==> config.mk <==
export PLATFORM = asap7
export DESIGN_NAME = stepper_step_gen
export DESIGN_NICKNAME = d
export VERILOG_FILES = /design/src/rtl/stepper_step_gen_pkg.sv /design/src/rtl/stepper_step_gen_step_ramp_calc.sv /design/src/rtl/stepper_step_gen.sv
export SDC_FILE = /design/constraint.sdc
export NUM_CORES = 1
export LEC_CHECK = 0
export ABC_AREA = 1
export BUFFER_PORTS_ARGS = -buffer_cell BUFx2_ASAP7_75t_R
export CELL_PAD_IN_SITES_DETAIL_PLACEMENT = 1
export CELL_PAD_IN_SITES_GLOBAL_PLACEMENT = 2
export CORE_MARGIN = 2
export CORE_UTILIZATION = 35
export CORNER = WC
export DETAILED_ROUTE_END_ITERATION = 6
export PLACE_DENSITY = 0.83
export REMOVE_ABC_BUFFERS = 1
export SLEW_MARGIN = 10
export SYNTH_ARGS = -nofsm -noshare
export SYNTH_HDL_FRONTEND = slang
export SYNTH_SLANG_ARGS = --single-unit
==> constraint.sdc <==
# times in ps, capacitances in fF
create_clock -name clk -period 1450 [get_ports clk]
set_input_delay 145 -clock clk [delete_from_list [all_inputs] [get_ports clk]]
set_output_delay 145 -clock clk [all_outputs]
set_load 3 [all_outputs]
==> src/rtl/stepper_step_gen_pkg.sv <==
// Shared types and board defaults for the stepper step-pulse generator.
// Latency: n/a (declarations only).
// Backpressure: n/a.
package stepper_step_gen_pkg;

    typedef enum logic [1:0] {
        ST_IDLE = 2'd0,
        ST_RUN  = 2'd1,
        ST_DONE = 2'd2
    } state_t;

    // Ramp endpoints for the 12 MHz board clock: 10 ms start/stop period
    localparam int DEF_START_PER = 120000;
    localparam int DEF_RAMP_DEC  = 4000;

endpackage

==> src/rtl/stepper_step_gen_step_ramp_calc.sv <==
// Next step period / ramp depth for a linear accel-cruise-decel profile.
// Latency: purely combinational.
// Backpressure: none; evaluated only on step cycles by the parent.
module step_ramp_calc
    import stepper_step_gen_pkg::*;
#(
    parameter int CNT_W     = 16,
    parameter int PER_W     = 24,
    parameter int START_PER = DEF_START_PER,
    parameter int RAMP_DEC  = DEF_RAMP_DEC
) (
    input  logic [PER_W-1:0] cur_per,
    input  logic [PER_W-1:0] tgt,
    input  logic [CNT_W-1:0] rem_after,
    input  logic [CNT_W-1:0] ramp_cnt,
    output logic [PER_W-1:0] nxt_per,
    output logic [CNT_W-1:0] nxt_ramp
);

    // One extra bit so sums and differences never wrap before comparing
    logic [PER_W:0] cur_ext;
    logic [PER_W:0] tgt_ext;
    logic [PER_W:0] start_ext;
    logic [PER_W:0] dec_ext;
    logic [PER_W:0] inc_sum;

    assign cur_ext   = {1'b0, cur_per};
    assign tgt_ext   = {1'b0, tgt};
    assign start_ext = (PER_W+1)'(START_PER);
    assign dec_ext   = (PER_W+1)'(RAMP_DEC);
    assign inc_sum   = cur_ext + dec_ext;

    // Decelerate once the remaining steps fit inside the ramp already climbed,
    // otherwise accelerate toward the target, otherwise cruise.
    always_comb begin
        nxt_per  = cur_per;
        nxt_ramp = ramp_cnt;
        if ((rem_after <= ramp_cnt) && (cur_ext < start_ext)) begin
            nxt_per  = (inc_sum > start_ext) ? start_ext[PER_W-1:0] : inc_sum[PER_W-1:0];
            nxt_ramp = ramp_cnt - CNT_W'(1);
        end else if (cur_per > tgt) begin
            nxt_per  = (cur_ext > (tgt_ext + dec_ext)) ? (cur_per - dec_ext[PER_W-1:0]) : tgt;
            nxt_ramp = ramp_cnt + CNT_W'(1);
        end
    end

endmodule

==> src/rtl/stepper_step_gen.sv <==
// Step-pulse generator: accepts a move, emits ramped one-cycle step strobes, tracks position.
// Latency: first step cur_per cycles after acceptance; done one cycle after last step/abort.
// Backpressure: cmd_ready high only in IDLE; commands offered while busy are dropped.
module stepper_step_gen
    import stepper_step_gen_pkg::*;
#(
    parameter int CNT_W     = 16,
    parameter int PER_W     = 24,
    parameter int POS_W     = 24,
    parameter int START_PER = DEF_START_PER,
    parameter int RAMP_DEC  = DEF_RAMP_DEC
) (
    input  logic             clk,
    input  logic             rst,
    input  logic             cmd_valid,
    output logic             cmd_ready,
    input  logic             cmd_dir,
    input  logic [CNT_W-1:0] cmd_steps,
    input  logic [PER_W-1:0] cmd_period,
    input  logic             abort,
    output logic             step,
    output logic             dir,
    output logic             busy,
    output logic             done,
    output logic [POS_W-1:0] pos
);

    localparam logic [PER_W-1:0] START_P = PER_W'(START_PER);
    localparam logic [PER_W-1:0] MIN_PER = PER_W'(2);

    state_t           state_q, state_d;
    logic             dir_q, dir_d;
    logic [CNT_W-1:0] rem_q, rem_d;
    logic [CNT_W-1:0] ramp_q, ramp_d;
    logic [PER_W-1:0] tgt_q, tgt_d;
    logic [PER_W-1:0] cur_per_q, cur_per_d;
    logic [PER_W-1:0] timer_q, timer_d;
    logic [POS_W-1:0] pos_q, pos_d;
    logic             step_q, step_d;
    logic             busy_q, busy_d;
    logic             done_q, done_d;

    logic [PER_W-1:0] tgt_in;
    logic [CNT_W-1:0] rem_dec;
    logic [PER_W-1:0] ramp_per;
    logic [CNT_W-1:0] ramp_nxt;

    // A period of 1 could never produce a distinct strobe, so clamp to 2
    assign tgt_in    = (cmd_period < MIN_PER) ? MIN_PER : cmd_period;
    assign rem_dec   = rem_q - CNT_W'(1);
    assign cmd_ready = (state_q == ST_IDLE);

    assign step = step_q;
    assign dir  = dir_q;
    assign busy = busy_q;
    assign done = done_q;
    assign pos  = pos_q;

    step_ramp_calc #(
        .CNT_W     (CNT_W),
        .PER_W     (PER_W),
        .START_PER (START_PER),
        .RAMP_DEC  (RAMP_DEC)
    ) u_ramp (
        .cur_per   (cur_per_q),
        .tgt       (tgt_q),
        .rem_after (rem_dec),
        .ramp_cnt  (ramp_q),
        .nxt_per   (ramp_per),
        .nxt_ramp  (ramp_nxt)
    );

    // State and datapath registers, synchronous reset drops any move in flight
    always_ff @(posedge clk) begin
        if (rst) begin
            state_q   <= ST_IDLE;
            dir_q     <= 1'b0;
            rem_q     <= '0;
            ramp_q    <= '0;
            tgt_q     <= '0;
            cur_per_q <= '0;
            timer_q   <= '0;
            pos_q     <= '0;
            step_q    <= 1'b0;
            busy_q    <= 1'b0;
            done_q    <= 1'b0;
        end else begin
            state_q   <= state_d;
            dir_q     <= dir_d;
            rem_q     <= rem_d;
            ramp_q    <= ramp_d;
            tgt_q     <= tgt_d;
            cur_per_q <= cur_per_d;
            timer_q   <= timer_d;
            pos_q     <= pos_d;
            step_q    <= step_d;
            busy_q    <= busy_d;
            done_q    <= done_d;
        end
    end

    // Next state: a zero-step move spends one cycle in RUN before finishing
    always_comb begin
        state_d = state_q;
        case (state_q)
            ST_IDLE: if (cmd_valid) state_d = ST_RUN;
            ST_RUN: begin
                if (abort || (rem_q == '0) || (step_q && (rem_q == CNT_W'(1)))) begin
                    state_d = ST_DONE;
                end
            end
            ST_DONE: state_d = ST_IDLE;
            default: state_d = ST_IDLE;
        endcase
    end

    // Datapath and registered outputs; step_q marks the cycle timer hits cur_per-1
    always_comb begin
        dir_d     = dir_q;
        rem_d     = rem_q;
        ramp_d    = ramp_q;
        tgt_d     = tgt_q;
        cur_per_d = cur_per_q;
        timer_d   = timer_q;
        pos_d     = pos_q;
        if ((state_q == ST_IDLE) && cmd_valid) begin
            dir_d     = cmd_dir;
            rem_d     = cmd_steps;
            tgt_d     = tgt_in;
            cur_per_d = (START_P > tgt_in) ? START_P : tgt_in;
            timer_d   = '0;
            ramp_d    = '0;
        end else if (state_q == ST_RUN) begin
            if (step_q) begin
                timer_d   = '0;
                rem_d     = rem_dec;
                pos_d     = dir_q ? (pos_q + POS_W'(1)) : (pos_q - POS_W'(1));
                cur_per_d = ramp_per;
                ramp_d    = ramp_nxt;
            end else begin
                timer_d = timer_q + PER_W'(1);
            end
        end
        step_d = (state_d == ST_RUN) && (timer_d == (cur_per_d - PER_W'(1)));
        busy_d = (state_d != ST_IDLE);
        done_d = (state_d == ST_DONE);
    end

endmodule

**Word-level counts from Yosys, hierarchy flattened**

Cells that the tools add are included.

- Logic and storage cells: 71
- Output and inout port bits: 29
- Input bits: 45
- Register bits: 134

- $lt $le $gt $ge: 7
- Multiplexer cells: 21
- $add $sub $neg: 10
- Bitwise logic cells: 1
- Reduce and logical (&&, ||, !) cells: 16
- Equality and inequality tests: 5

Operators by type and width:

| operator | number |
|---|---|
| $mux W24 | 13 |
| $mux W16 | 5 |
| $add A24 B12 Y25 const B | 2 |
| $add A24 B1 Y24 const B | 2 |
| $sub A24 B1 Y24 const B | 2 |
| $sub A16 B1 Y16 const B | 2 |
| $gt A24 B25 Y1 | 1 |
| $gt A25 B17 Y1 const B | 1 |
| $eq A24 B24 Y1 | 1 |
| $gt A17 B24 Y1 const A | 1 |
| $gt A24 B24 Y1 | 1 |
| $lt A24 B17 Y1 const B | 1 |
| $lt A24 B2 Y1 const B | 1 |
| $sub A24 B12 Y24 const B | 1 |
| $add A16 B1 Y16 const B | 1 |
| $eq A16 B1 Y1 const B | 1 |
| $le A16 B16 Y1 | 1 |
| $logic_not A16 Y1 | 1 |
| $reduce_bool A2 Y1 | 4 |
| $reduce_and A3 Y1 | 2 |
| $eq A2 B1 Y1 const B | 2 |
| $logic_and A1 B1 Y1 | 4 |
| $mux W2 | 2 |
| $pmux W2 S2 | 1 |
| other kinds (6) | 7 |

**Longest topological paths before layout**

Gate-level depths: netlist of run 1.

- Depth after elaboration: 11
- Gate-level depth with buffers: 34
- Mapped depth without buffers: 32

**Hierarchy**

Synthesis of run 1 repeated with hierarchy kept, for this count alone.

- Cell total of the unflattened synthesis: 1,847
- Area total of the unflattened synthesis: 203.493 um^2

Modules (own cells, without submodules):

| module | area each (um^2) | cells an instance | sequential area each (um^2) | times used |
|---|---|---|---|---|
| stepper_step_gen | 130.797 | 1,115 | 38.783 | 1 |
| step_ramp_calc | 72.696 | 732 | 0.000 | 1 |

**Least setup slack after synthesis of run 1**

OpenSTA, ideal clock, no wires.

- Kind: reg2reg
- From: register dir_q, in the netlist dir
- To: register pos_q[22], in the netlist pos[22]
- Path buffers: 2
- Arrival time: 1,348.8 ps
- Stages on the path, launching flop included: 33
- Clock period less this slack: 1,377.1 ps
- Setup slack: 72.9 ps
- Library setup time: 28.3 ps
- Data required time: 1,421.7 ps
- Path through: DFFHQNx1 -> BUFx2 -> INVx1 -> BUFx2 -> FAx1 -> INVx1 -> FAx1 -> INVx1 -> FAx1 -> INVx1 -> FAx1 -> INVx1 -> FAx1 -> INVx1 -> MAJx2 -> MAJx2 -> FAx1 -> INVx1 -> FAx1 -> INVx1 -> OR3x1 -> AND2x2 -> OR3x1 -> OA211x2 -> OR3x1 -> OA211x2 -> OA21x2 -> MAJx2 -> MAJx2 -> INVx1 -> AO32x1 -> XOR2x2 -> OA21x2

RTL lines:

| element | RTL line | RTL |
|---|---|---|
| from (decl) | stepper_step_gen.sv:32 | `logic dir_q, dir_d;` |
| from (signal assigned) | stepper_step_gen.sv:89 | `dir_q <= dir_d;` |
| to (signal assigned) | stepper_step_gen.sv:95 | `pos_q <= pos_d;` |
| to (decl) | stepper_step_gen.sv:38 | `logic [POS_W-1:0] pos_q, pos_d;` |

**Worst setup path after layout of run 1**

- From: register rem_q[0]
- To: register step_q, in the netlist step

- Cells in the longest elaborated chain, start to end: 10
- Elaborated cells on any way between the ends: 18
- Classes of those cells: add/sub: 2; order compare: 1; eq/ne: 3; mux: 6; reduce/logical: 6

Ends and longest elaborated chain:

| element | RTL line | RTL |
|---|---|---|
| from (decl) | stepper_step_gen.sv:33 | `logic [CNT_W-1:0] rem_q, rem_d;` |
| from (signal assigned) | stepper_step_gen.sv:90 | `rem_q <= rem_d;` |
| $sub A16 B1 Y16 | stepper_step_gen.sv:50 | `assign rem_dec = rem_q - CNT_W'(1);` |
| $le A16 B16 Y1 | stepper_step_gen_step_ramp_calc.sv:38 | `if ((rem_after <= ramp_cnt) && (cur_ext < start_ext)) begin` |
| $logic_and A1 B1 Y1 | stepper_step_gen_step_ramp_calc.sv:38 |  |
| $mux W24 | stepper_step_gen_step_ramp_calc.sv:38 |  |
| $mux W24 | stepper_step_gen.sv:134 | `if (step_q) begin` |
| $mux W24 | stepper_step_gen.sv:133 | `end else if (state_q == ST_RUN) begin` |
| $mux W24 | stepper_step_gen.sv:126 | `if ((state_q == ST_IDLE) && cmd_valid) begin` |
| $sub A24 B1 Y24 | stepper_step_gen.sv:144 | `step_d = (state_d == ST_RUN) && (timer_d == (cur_per_d - PER_W'(1)));` |
| $eq A24 B24 Y1 | stepper_step_gen.sv:144 |  |
| $logic_and A1 B1 Y1 (*) | stepper_step_gen.sv:144 |  |
| to (signal assigned) | stepper_step_gen.sv:96 | `step_q <= step_d;` |
| to (decl) | stepper_step_gen.sv:39 | `logic step_q, step_d;` |

Mark *: on every way between the ends. The rest lies on a longest branch, timed or not.
A chain may end at the register's enable or synchronous reset.

==> metrics.json, run 1 <==
{
  "postPlaceCellArea": {"value": 206, "unit": "um2"},
  "synth_top_area_frac": {"value": 0.194},
  "fraction_of_synthesized_cell_area_in_xor_and_xnor_cells": {"value": 0.108},
  "detailedRoute.firstPassIterationCount": {"value": 4},
  "rows": {"value": 87},
  "antenna-diode-count": {"value": 0},
  "tns": {"value": 0, "unit": "ps"},
  "synth.distinct_cells": {"value": 42},
  "cts_made_buffers": {"value": 17},
  "synth_simple_gate_area_frac": {"value": 0.328},
  "worstPathMaxFanout": {"value": 13},
  "nets": {"value": 1883},
  "cp-end-kind": {"value": "register"},
  "dr.first_iter.drc_count": {"value": 215},
  "clkSinkCount": {"value": 133},
  "drt-wirelength-per-cell": {"value": 2.48, "unit": "um"},
  "dpl.hpwl": {"value": 3980, "unit": "um"},
  "critPathMaxStageDelay": {"value": 116, "unit": "ps"},
  "cts_htree_levels": {"value": 4},
  "vdd_ir_drop_max": {"value": 641, "unit": "uV"},
  "worst_setup_hold_path_clk_slew": {"value": 19, "unit": "ps"},
  "cts_tree": {"value": "done"},
  "post_synth_instance_area": {"value": 200, "unit": "um2"},
  "synth_compound_gate_area_share": {"value": 0.254},
  "total_non_filler_cell_area_in_the_finished_layout": {"value": 214, "unit": "um2"},
  "post_route_cells_drive_above_1_share": {"value": 0.274},
  "overflow": {"value": 0},
  "avgSynthCellArea": {"value": 0.111, "unit": "um2"},
  "die-area": {"value": 777, "unit": "um2"},
  "setup_repair_after_global_routing_missed_its_margin": {"value": "no"},
  "finalHoldViolations": {"value": 0},
  "least_setup_slack_across_all_paths_after_layout": {"value": 188, "unit": "ps"},
  "place.gp.congestion": {"value": 0.583},
  "grt_pass1_wl": {"value": 7680, "unit": "um"},
  "io-pin-count": {"value": 74},
  "layout.core_utilization": {"value": 0.382},
  "ant_nets": {"value": 0},
  "synth_most_common_cell": {"value": "INVx1_ASAP7_75t_R"},
  "layout.cells.non_filler": {"value": 2015},
  "first_global_vias": {"value": 14232},
  "routed-via-count": {"value": 14767},
  "detail_route.vias_per_cell": {"value": 7.33},
  "syn2layout_area_growth": {"value": 7.10, "unit": "%"},
  "period_minus_slack": {"value": 1262, "unit": "ps"},
  "outcome": {"value": "complete, no violations"},
  "worst-slew-pin-transition": {"value": 241, "unit": "ps"},
  "synthTopCellsByCount": {"value": "INVx1_ASAP7_75t_R (292), NOR2x1_ASAP7_75t_R (200), NAND2x1_ASAP7_75t_R (161)"},
  "core_area": {"value": 559, "unit": "um2"},
  "yosys_most_used_dff": {"value": "DFFHQNx1_ASAP7_75t_R"},
  "buffer_ports.inserted": {"value": 73},
  "p_total": {"value": 0.399, "unit": "mW"},
  "global_route.usage.total": {"value": 0.0790},
  "clock_latency": {"value": 119, "unit": "ps"},
  "synth_comb_area_leader": {"value": "simple AND/OR/NAND/NOR gates"},
  "detail_route.drc_violations": {"value": 0},
  "die_x": {"value": 27.9, "unit": "um"},
  "worst_path_dominant_cell_family": {"value": "simple AND/OR/NAND/NOR gates"},
  "setup-violations-final": {"value": 0},
  "start_util": {"value": 0.357},
  "timing.final.crit_share": {"value": 0.870},
  "synth-seq-cells": {"value": 133},
  "worst_ep_required_time": {"value": 1556, "unit": "ps"},
  "slew_violations": {"value": 0},
  "finalWirelength": {"value": 5000, "unit": "um"},
  "crit_path_top_delay_cell": {"value": "DFFHQNx1_ASAP7_75t_R"},
  "post-cts-setup-buffer-count": {"value": 0},
  "die_y": {"value": 27.9, "unit": "um"},
  "async_reset_ff_frac": {"value": 0},
  "path_common_cell": {"value": "NOR2x2_ASAP7_75t_R"},
  "post-synth-top-area-cell": {"value": "DFFHQNx1_ASAP7_75t_R"},
  "synth_adder_area_share": {"value": 0.0207},
  "worstPathBufferInverterCount": {"value": 1},
  "synthesis.instances": {"value": 1797},
  "final.setup_skew": {"value": 9.61, "unit": "ps"},
  "total_leakage_power": {"value": 2630, "unit": "nW"},
  "ys_warn_count": {"value": 1},
  "holdBufCountCts": {"value": 0},
  "synth_top_cells_by_area": {"value": "DFFHQNx1_ASAP7_75t_R (19%), NOR2x1_ASAP7_75t_R (8.8%), XOR2x2_ASAP7_75t_R (8.6%)"},
  "worst_slew_margin_rel": {"value": 0.246},
  "holdCritPathClass": {"value": "primary input to register"},
  "post-place-ws": {"value": 188, "unit": "ps"},
  "hold_slack": {"value": 49.7, "unit": "ps"},
  "clockRootBuffer": {"value": "BUFx8_ASAP7_75t_R"},
  "clockBufferDepth": {"value": 2},
  "post-place-cells": {"value": 1983},
  "criticalPathCategory": {"value": "register to register"},
  "arrival": {"value": 1368, "unit": "ps"},
  "critical_path.startpoint_type": {"value": "register"},
  "power.density": {"value": 1870, "unit": "nW/um2"},
  "yosysSeqAreaShare": {"value": 0.194},
  "max-cap-violations": {"value": 0},
  "grt_max_degree": {"value": 48},
  "maximum_frequency_from_static_timing_analysis": {"value": 793, "unit": "MHz"},
  "cts-resized-gates": {"value": 0}
}
[sequential cells by signal (all words and copies together) (netlist names)]
name and flops:
cur_per_q 24, pos 24, ramp_q 16, timer_q 24
tgt_q 24, state_q 2, dir 1, busy 1
step 1, rem_q 16
[final cells by class]
type / instances / area [um2]
Fill cell: 3496 / 346
Timing Repair Buffer: 93 / 6.87
Multi-Input combinational cell: 1289 / 142
Tap cell: 174 / 5.07
Clock inverter: 6 / 0.525
Clock buffer: 26 / 7.73
Sequential cell: 133 / 38.8
Inverter: 294 / 12.9
[final timing paths]
kind / from / to / slack (ps) / cells past startpoint
setup / recovery: rem_q[0]$_SDFFE_PP0P_ / step$_SDFF_PP0_ / 188 / 30
hold / removal: rst / cur_per_q[6]$_SDFF_PP0_ / 50 / 2
setup reg to reg: rem_q[0]$_SDFFE_PP0P_ / step$_SDFF_PP0_ / 188 / 30
hold reg to reg: ramp_q[1]$_SDFFE_PP0P_ / ramp_q[1]$_SDFFE_PP0P_ / 92 / 1
[worst reg2reg max path: cells and delay by family, from the launching register on]
kind | cells | stage delay, ps
simple gates | 23 | 855
buf+inv | 1 | 24
compound gates | 6 | 255
flops | 1 | 116
[kinds of logic after synthesis]
logic type / after synthesis
adders and majority gates: 26
xor gates and xnor gates: 134
and+or+nand+nor: 663
buffers and inverters: 375
AOI/OAI and AO/OA: 466
DFF: 133
[per-layer routing]
metal  GRT usage  routed length [um]  vias up  share of wire
M6             0                   0        0              0
M5        0.0168                 130        0          0.026
M2         0.176                2000     8309           0.40
M3         0.164                2510      540           0.50
M7             0                   0        -              0
M1             -                   -     5834              -
M4        0.0250                 355       84          0.071
[power breakdown]
group | switching (mW) | internal, mW | leakage, nW | total (mW)
registers | 0.00675 | 0.0914 | 349 | 0.0985
logic | 0.0987 | 0.0647 | 2110 | 0.165
clock network | 0.0435 | 0.0917 | 177 | 0.135
[cells in the final DEF, fill, tap and decap left out, types with 4 or more instances in the layout]
master,instances
XOR2x2_ASAP7_75t_R,107
NOR2x2_ASAP7_75t_R,12
AND3x1_ASAP7_75t_R,86
INVx3_ASAP7_75t_R,4
OR2x2_ASAP7_75t_R,7
BUFx2_ASAP7_75t_R,91
INVx2_ASAP7_75t_R,4
AO32x1_ASAP7_75t_R,18
NAND2x1_ASAP7_75t_R,161
XNOR2x2_ASAP7_75t_R,22
AO21x1_ASAP7_75t_R,96
NAND3x1_ASAP7_75t_R,41
NAND3x2_ASAP7_75t_R,4
AOI21x1_ASAP7_75t_R,95
AND4x1_ASAP7_75t_R,6
OR3x1_ASAP7_75t_R,32
AOI22x1_ASAP7_75t_R,7
AND5x1_ASAP7_75t_R,5
MAJx2_ASAP7_75t_R,16
BUFx24_ASAP7_75t_R,4
NAND2x2_ASAP7_75t_R,13
FAx1_ASAP7_75t_R,10
NOR3x1_ASAP7_75t_R,19
INVx1_ASAP7_75t_R,289
BUFx16f_ASAP7_75t_R,16
OA21x2_ASAP7_75t_R,112
OA211x2_ASAP7_75t_R,6
NOR2x1_ASAP7_75t_R,200
AO22x1_ASAP7_75t_R,19
OAI21x1_ASAP7_75t_R,108
AND2x2_ASAP7_75t_R,70
DFFHQNx1_ASAP7_75t_R,132
No activity file was read; power rests on OpenSTA's default activity.
==> run 2, diff against run 1 <==
CORE_UTILIZATION = 40   (was 35)
PLACE_DENSITY = 0.92   (was 0.83)
==> metrics.json, run 2 (same netlist as run 1, synthesis figures left out) <==
{
  "detail_route.vias_per_cell": {"value": 7.35, "change": "+0.23%"},
  "path_common_cell": {"value": "NOR2x2_ASAP7_75t_R"},
  "antenna-diode-count": {"value": 0, "change": "unchanged"},
  "overflow": {"value": 0, "change": "unchanged"},
  "m2_usage_grt": {"value": 0.184, "change": "+0.00818"},
  "power.density": {"value": 1860, "unit": "nW/um2", "change": "-0.26%"},
  "nFillCells": {"value": 3299, "change": "-5.6%"},
  "critical_path.startpoint_type": {"value": "register"},
  "grt-busiest-layer": {"value": "M2"},
  "holdCritPathClass": {"value": "primary input to register"},
  "ant_nets": {"value": 0, "change": "unchanged"},
  "clkSinkCount": {"value": 133, "change": "unchanged"},
  "post-cts-setup-buffer-count": {"value": 0, "change": "unchanged"},
  "layout_commonest_cell": {"value": "INVx1_ASAP7_75t_R"},
  "nets": {"value": 1880, "change": "-0.16%"},
  "first_global_vias": {"value": 14108, "change": "-0.87%"},
  "cts-resized-gates": {"value": 0, "change": "unchanged"},
  "vdd_ir_drop_max": {"value": 841, "unit": "uV", "change": "+31%"},
  "dr.first_iter.drc_count": {"value": 156, "change": "-27%"},
  "finalHoldViolations": {"value": 0, "change": "unchanged"},
  "timing.final.crit_share": {"value": 0.880, "change": "+0.0102"},
  "rows": {"value": 82, "change": "-5.7%"},
  "grt_pass1_wl": {"value": 7480, "unit": "um", "change": "-2.6%"},
  "io-pin-count": {"value": 74, "change": "unchanged"},
  "tns": {"value": 0, "unit": "ps", "change": "unchanged"},
  "worst_path_dominant_cell_family": {"value": "simple AND/OR/NAND/NOR gates"},
  "worst_setup_hold_path_clk_slew": {"value": 19, "unit": "ps", "change": "about the same"},
  "cts_made_buffers": {"value": 17, "change": "unchanged"},
  "arrival": {"value": 1381, "unit": "ps", "change": "+13 ps"},
  "crit_cells": {"value": 28, "change": "-6.7%"},
  "commonest_cells_after_routing_fill_and_taps_aside": {"value": "INVx1_ASAP7_75t_R (289), NOR2x1_ASAP7_75t_R (200), NAND2x1_ASAP7_75t_R (161), DFFHQNx1_ASAP7_75t_R (132), OA21x2_ASAP7_75t_R (112)"},
  "max-cap-violations": {"value": 0, "change": "unchanged"},
  "finalWirelength": {"value": 4790, "unit": "um", "change": "-4.1%"},
  "core_area": {"value": 493, "unit": "um2", "change": "-12%"},
  "post_route_cells_drive_above_1_share": {"value": 0.273, "change": "-0.00118"},
  "global_route.usage.total": {"value": 0.0836, "change": "+0.00463"},
  "reg2reg_slack": {"value": 173, "unit": "ps", "change": "-15 ps"},
  "setup.worst_path.end": {"value": "step$_SDFF_PP0_"},
  "total_leakage_power": {"value": 2630, "unit": "nW", "change": "-0.21%"},
  "buffer_ports.inserted": {"value": 73, "change": "unchanged"},
  "detailedRoute.firstPassIterationCount": {"value": 4, "change": "unchanged"},
  "cp-end-kind": {"value": "register"},
  "r2r_cells": {"value": 28, "change": "-6.7%"},
  "cts_tree": {"value": "done"},
  "gr-usage-m3": {"value": 0.182, "change": "+0.0175"},
  "drt-wirelength-per-cell": {"value": 2.39, "unit": "um", "change": "-3.5%"},
  "clockRootBuffer": {"value": "BUFx8_ASAP7_75t_R"},
  "period_minus_slack": {"value": 1277, "unit": "ps", "change": "+14.8 ps"},
  "critical_path.reg2reg.endpoint": {"value": "step$_SDFF_PP0_"},
  "criticalPathCategory": {"value": "register to register"},
  "setup_repair_after_global_routing_missed_its_margin": {"value": "no"},
  "post-place-ws": {"value": 174, "unit": "ps", "change": "-14.1 ps"},
  "hold_slack": {"value": 62.1, "unit": "ps", "change": "+12.4 ps"},
  "postPlaceCellArea": {"value": 205, "unit": "um2", "change": "-0.29%"},
  "worst_reg2reg_startpoint": {"value": "rem_q[0]$_SDFFE_PP0P_"},
  "die-area": {"value": 694, "unit": "um2", "change": "-11%"},
  "final.setup_skew": {"value": 9.26, "unit": "ps", "change": "-0.359 ps"},
  "least_setup_slack_across_all_paths_after_layout": {"value": 173, "unit": "ps", "change": "-14.8 ps"},
  "start_util": {"value": 0.405, "change": "+0.0484"},
  "worstPathMaxFanout": {"value": 12, "change": "-1"},
  "die_y": {"value": 26.3, "unit": "um", "change": "-5.5%"},
  "place.gp.congestion": {"value": 0.585, "change": "+0.41%"},
  "die_x": {"value": 26.3, "unit": "um", "change": "-5.5%"},
  "syn2layout_area_growth": {"value": 7.15, "unit": "%", "change": "about the same"},
  "gr-usage-m4": {"value": 0.0208, "change": "-0.00418"},
  "maximum_frequency_from_static_timing_analysis": {"value": 783, "unit": "MHz", "change": "-1.2%"},
  "clock_latency": {"value": 119, "unit": "ps", "change": "about the same"},
  "holdBufCountCts": {"value": 0, "change": "unchanged"},
  "routed-via-count": {"value": 14705, "change": "-0.42%"},
  "worst_slew_margin_rel": {"value": 0.323, "change": "+0.0762"},
  "layout.core_utilization": {"value": 0.434, "change": "+0.0520"},
  "setup-violations-final": {"value": 0, "change": "unchanged"},
  "grt_max_degree": {"value": 38, "change": "-21%"},
  "clockBufferDepth": {"value": 2, "change": "unchanged"},
  "worstPathBufferInverterCount": {"value": 2, "change": "+1"},
  "worst_ep_required_time": {"value": 1555, "unit": "ps", "change": "about the same"},
  "slew_violations": {"value": 0, "change": "unchanged"},
  "total_non_filler_cell_area_in_the_finished_layout": {"value": 214, "unit": "um2", "change": "about the same"},
  "outcome": {"value": "complete, no violations"},
  "worst-slew-pin-transition": {"value": 217, "unit": "ps", "change": "-24.4 ps"},
  "detail_route.drc_violations": {"value": 0, "change": "unchanged"},
  "cp-startpoint": {"value": "rem_q[0]$_SDFFE_PP0P_"},
  "dpl.hpwl": {"value": 3810, "unit": "um", "change": "-4.4%"},
  "crit_path_top_delay_cell": {"value": "DFFHQNx1_ASAP7_75t_R"},
  "cts_htree_levels": {"value": 4, "change": "unchanged"},
  "critPathMaxStageDelay": {"value": 116, "unit": "ps", "change": "about the same"}
}
run 2: changes by cell type in the layout (fill, tap and decap cells not counted), sizes merged:
| cell | delta |
|---|---|
| INV | -2 |
| CKINVDC | +3 |
| BUF | -4 |
run 2: how the worst min path moves through the flow:
| stage | cells past startpoint | startpoint | to |
|---|---|---|---|
| finish | 2 | cmd_dir | dir$_SDFFE_PP0P_ |
| detailed placement | 1 | ramp_q[1]$_SDFFE_PP0P_ | ramp_q[1]$_SDFFE_PP0P_ |
| global placement | 1 | ramp_q[1]$_SDFFE_PP0P_ | ramp_q[1]$_SDFFE_PP0P_ |
| global route | 2 | cmd_dir | dir$_SDFFE_PP0P_ |
| floorplan | 1 | ramp_q[1]$_SDFFE_PP0P_ | ramp_q[1]$_SDFFE_PP0P_ |
| CTS | 2 | cmd_dir | dir$_SDFFE_PP0P_ |
run 2: layout make-up:
class	instances	area, um2	share of cell area
Timing Repair Buffer	90	6.56	0.0307
Clock buffer	25	7.61	0.0356
Multi-Input combinational cell	1289	142	0.663
Sequential cell	133	38.8	0.181
Clock inverter	7	1.34	0.00627
Inverter	294	12.9	0.0605
Tap cell	164	4.78	0.0224
run 2: metrics by stage:
step,power (mW),cells
6_report,0.398,2002
5_1_grt,0.412,2002
4_1_cts,0.400,2002
3_5_place_dp,0.265,1970
3_3_place_gp,0.262,1970
2_1_floorplan,0.241,1716
run 2: routing by layer:
metal	wire length, um	share of wire	vias up
M1	-	-	5825
M2	1910	0.40	8350
M3	2490	0.52	444
M4	303	0.063	86
M5	90	0.019	0
M6	0	0	0
M7	0	0	-
run 2: report_power, final:
group	leakage (nW)	switching, mW	internal (mW)
logic	2100	0.0975	0.0643
registers	349	0.00676	0.0914
clock network	178	0.0447	0.0911
==> run 3, diff against run 2 <==
SLEW_MARGIN = 0   (was 10)
SYNTH_HIERARCHICAL = 1   (was unset)
SYNTH_MINIMUM_KEEP_SIZE = 0   (was unset)
==> metrics.json, run 3 <==
{
  "maximum_frequency_from_static_timing_analysis": {"value": 714, "unit": "MHz", "change": "-8.9%"},
  "rows": {"value": 82, "change": "unchanged"},
  "worst_reg2reg_startpoint": {"value": "rem_q[1]$_SDFFE_PP0P_"},
  "arrival": {"value": 1504, "unit": "ps", "change": "+123 ps"},
  "crit_cells": {"value": 35, "change": "+25%"},
  "post_synth_instance_area": {"value": 203, "unit": "um2", "change": "+2.0%"},
  "critical_path.reg2reg.endpoint": {"value": "step$_SDFF_PP0_"},
  "worst_setup_hold_path_clk_slew": {"value": 19, "unit": "ps", "change": "about the same"},
  "setup.worst_path.end": {"value": "step$_SDFF_PP0_"},
  "clockRootBuffer": {"value": "BUFx8_ASAP7_75t_R"},
  "die_y": {"value": 26.6, "unit": "um", "change": "+0.83%"},
  "worstPathMaxFanout": {"value": 6, "change": "-6"},
  "buffer_ports.inserted": {"value": 73, "change": "unchanged"},
  "slew_violations": {"value": 0, "change": "unchanged"},
  "layout_commonest_cell": {"value": "INVx1_ASAP7_75t_R"},
  "nets": {"value": 1930, "change": "+2.7%"},
  "detailedRoute.firstPassIterationCount": {"value": 5, "change": "+1"},
  "clock_latency": {"value": 116, "unit": "ps", "change": "-3 ps"},
  "p_total": {"value": 0.371, "unit": "mW", "change": "-7.0%"},
  "crit_path_top_delay_cell": {"value": "DFFHQNx1_ASAP7_75t_R"},
  "dr.first_iter.drc_count": {"value": 226, "change": "+45%"},
  "criticalPathCategory": {"value": "register to register"},
  "commonest_cells_after_routing_fill_and_taps_aside": {"value": "INVx1_ASAP7_75t_R (302), NOR2x1_ASAP7_75t_R (187), NAND2x1_ASAP7_75t_R (172), DFFHQNx1_ASAP7_75t_R (132), AND2x2_ASAP7_75t_R (122)"},
  "worst-slew-pin-transition": {"value": 248, "unit": "ps", "change": "+31.6 ps"},
  "vdd_ir_drop_max": {"value": 913, "unit": "uV", "change": "+8.6%"},
  "period_minus_slack": {"value": 1401, "unit": "ps", "change": "+124 ps"},
  "holdBufCountCts": {"value": 0, "change": "unchanged"},
  "outcome": {"value": "complete, no violations"},
  "io-pin-count": {"value": 74, "change": "unchanged"},
  "ant_nets": {"value": 0, "change": "unchanged"},
  "ys_warn_count": {"value": 33, "change": "+32"},
  "synthesis.instances": {"value": 1847, "change": "+2.8%"},
  "nFillCells": {"value": 3323, "change": "+0.73%"},
  "synthTopCellsByCount": {"value": "INVx1_ASAP7_75t_R (305), NOR2x1_ASAP7_75t_R (192), NAND2x1_ASAP7_75t_R (173)"},
  "reg2reg_slack": {"value": 49, "unit": "ps", "change": "-124 ps"},
  "detail_route.vias_per_cell": {"value": 7.28, "change": "-0.82%"},
  "synth-seq-cells": {"value": 133, "change": "unchanged"},
  "syn2layout_area_growth": {"value": 6.53, "unit": "%"},
  "worst_slew_margin_rel": {"value": 0.224, "change": "-0.0989"},
  "yosysSeqAreaShare": {"value": 0.191, "change": "-0.00373"},
  "post-place-ws": {"value": -43.8, "unit": "ps", "change": "-218 ps"},
  "clkSinkCount": {"value": 133, "change": "unchanged"},
  "setup-violations-final": {"value": 0, "change": "unchanged"},
  "dpl.hpwl": {"value": 3650, "unit": "um", "change": "-4.1%"},
  "setup_repair_after_global_routing_missed_its_margin": {"value": "no"},
  "critical_path.startpoint_type": {"value": "register"},
  "route.m4.wl": {"value": 235, "unit": "um", "change": "-22%"},
  "timing.final.crit_share": {"value": 0.966, "change": "+0.0857"},
  "post-synth-top-area-cell": {"value": "DFFHQNx1_ASAP7_75t_R"},
  "cp-end-kind": {"value": "register"},
  "avgSynthCellArea": {"value": 0.110, "unit": "um2", "change": "-0.80%"},
  "synth_most_common_cell": {"value": "INVx1_ASAP7_75t_R"},
  "place.gp.congestion": {"value": 0.573, "change": "-2.1%"},
  "core_area": {"value": 497, "unit": "um2", "change": "+0.97%"},
  "clockBufferDepth": {"value": 2, "change": "unchanged"},
  "die_x": {"value": 26.6, "unit": "um", "change": "+0.83%"},
  "overflow": {"value": 0, "change": "unchanged"},
  "post_route_cells_drive_above_1_share": {"value": 0.303, "change": "+0.0303"},
  "yosys_most_used_dff": {"value": "DFFHQNx1_ASAP7_75t_R"},
  "worst_ep_required_time": {"value": 1554, "unit": "ps", "change": "about the same"},
  "total_leakage_power": {"value": 2700, "unit": "nW", "change": "+2.8%"},
  "start_util": {"value": 0.409, "change": "+0.00396"},
  "path_common_cell": {"value": "AND3x1_ASAP7_75t_R"},
  "first_global_vias": {"value": 14264, "change": "+1.1%"},
  "finalHoldViolations": {"value": 0, "change": "unchanged"},
  "cts_made_buffers": {"value": 17, "change": "unchanged"},
  "cp-startpoint": {"value": "rem_q[1]$_SDFFE_PP0P_"},
  "antenna-diode-count": {"value": 0, "change": "unchanged"},
  "r2r_cells": {"value": 35, "change": "+25%"},
  "cts_tree": {"value": "done"},
  "grt_pass1_wl": {"value": 7340, "unit": "um", "change": "-1.9%"},
  "m3_wirelength": {"value": 2360, "unit": "um", "change": "-5.3%"},
  "die-area": {"value": 705, "unit": "um2", "change": "+1.7%"},
  "drt-wirelength-per-cell": {"value": 2.26, "unit": "um", "change": "-5.5%"},
  "critPathMaxStageDelay": {"value": 78, "unit": "ps", "change": "-38 ps"},
  "holdCritPathClass": {"value": "primary input to register"},
  "cts_htree_levels": {"value": 4, "change": "unchanged"},
  "worst_path_dominant_cell_family": {"value": "simple AND/OR/NAND/NOR gates"},
  "final.setup_skew": {"value": 9.52, "unit": "ps", "change": "+0.268 ps"},
  "async_reset_ff_frac": {"value": 0, "change": "unchanged"},
  "routed-via-count": {"value": 14999, "change": "+2.0%"},
  "synth.distinct_cells": {"value": 48, "change": "+14%"},
  "least_setup_slack_across_all_paths_after_layout": {"value": 49.2, "unit": "ps", "change": "-124 ps"},
  "grt_max_degree": {"value": 72, "change": "+89%"},
  "power.density": {"value": 1710, "unit": "nW/um2", "change": "-8.3%"},
  "worstPathBufferInverterCount": {"value": 3, "change": "+1"},
  "detail_route.drc_violations": {"value": 0, "change": "unchanged"},
  "max-cap-violations": {"value": 0, "change": "unchanged"},
  "synth_top_cells_by_area": {"value": "DFFHQNx1_ASAP7_75t_R (19%), NOR2x1_ASAP7_75t_R (8.3%), NAND2x1_ASAP7_75t_R (7.4%)"},
  "finalWirelength": {"value": 4660, "unit": "um", "change": "-2.8%"},
  "synth_top_area_frac": {"value": 0.191, "change": "-0.00373"},
  "global_route.usage.total": {"value": 0.0797, "change": "-0.00392"},
  "wl_m2": {"value": 1980, "unit": "um", "change": "+3.9%"}
}
[run 3: cell types whose count changed in the layout (fill, tap and decap cells not counted), sizes merged, moves of 11 or more]
cell / delta
OAI21: +12
AND4: +11
AND2: +55
AND3: -17
XOR2: -16
AO22: +11
OR3: -20
XNOR2: +24
BUF: +15
INV: +27
[run 3: report_power, final]
part | total, mW | internal, mW | switching, mW
Clock | 0.123 | 0.0786 | 0.0442
Combinational | 0.155 | 0.0632 | 0.0896
Sequential | 0.0925 | 0.0906 | 0.00159
[run 3: through the flow]
stage | utilization | cells | instance area (um2) | TNS, ps | hold WS [ps]
2_1_floorplan | - | 1756 | 196 | -160 | 98.3
3_3_place_gp | 0.417 | 2012 | 207 | -12.2 | 100
3_5_place_dp | 0.417 | 2012 | 207 | -43.8 | 103
4_1_cts | 0.433 | 2047 | 215 | 0 | 63.0
5_1_grt | 0.436 | 2059 | 217 | 0 | 61.8
6_report | 0.436 | 2059 | 217 | 0 | 69.1
[run 3: layout make-up]
type / count / area, um2 / area share
well taps: 164 / 4.78 / 0.0221
clock buffers: 23 / 6.55 / 0.0302
repair buffers: 107 / 7.95 / 0.0367
inverters: 318 / 14.2 / 0.0656
flip-flops and latches: 133 / 38.8 / 0.179
multi-input cells: 1305 / 143 / 0.660
clock inverters: 9 / 1.37 / 0.00632
[run 3: kinds of logic (layout without fill, tap and decap cells)]
kind of cell             Yosys count  in the layout  synth area share
flip-flops                       133            133             0.191
adder cells (fa/ha/maj)           16             16            0.0114
AO/OA/AOI/OAI                    468            468             0.254
buffers and inverters            409            457             0.109
AND/OR/NAND/NOR                  679            679             0.323
XOR/XNOR                         142            142             0.112
[run 3: what timing repair did]
action | 4_1_cts | 5_1_grt
pin swaps | 0 | 3
setup buffers | 3 | 12
endpoints found under the setup margin | 1 | 1
gates cloned | 0 | 0
gates resized for setup | 1 | 9
[run 3: worst min-delay path by stage]
| stage | slack, ps | endpoint | start | cells after the start |
|---|---|---|---|---|
| after detailed placement | 103 | tgt_q[0]$_SDFFE_PP0P_ | tgt_q[0]$_SDFFE_PP0P_ | 2 |
| after CTS | 63 | dir$_SDFFE_PP0P_ | cmd_dir | 2 |
| after floorplan | 98 | tgt_q[0]$_SDFFE_PP0P_ | tgt_q[0]$_SDFFE_PP0P_ | 2 |
| final | 69 | dir$_SDFFE_PP0P_ | cmd_dir | 2 |
| after global placement | 100 | tgt_q[0]$_SDFFE_PP0P_ | tgt_q[0]$_SDFFE_PP0P_ | 2 |
| after global routing | 62 | dir$_SDFFE_PP0P_ | cmd_dir | 2 |
[run 3: layer usage]
layer | vias to the layer above | part of all wire | GRT usage
M7 | - | 0 | 0
M6 | 0 | 0 | 0
M5 | 0 | 0.018 | 0.0145
M4 | 82 | 0.050 | 0.0141
M3 | 528 | 0.51 | 0.169
M2 | 8419 | 0.43 | 0.186
M1 | 5970 | - | -
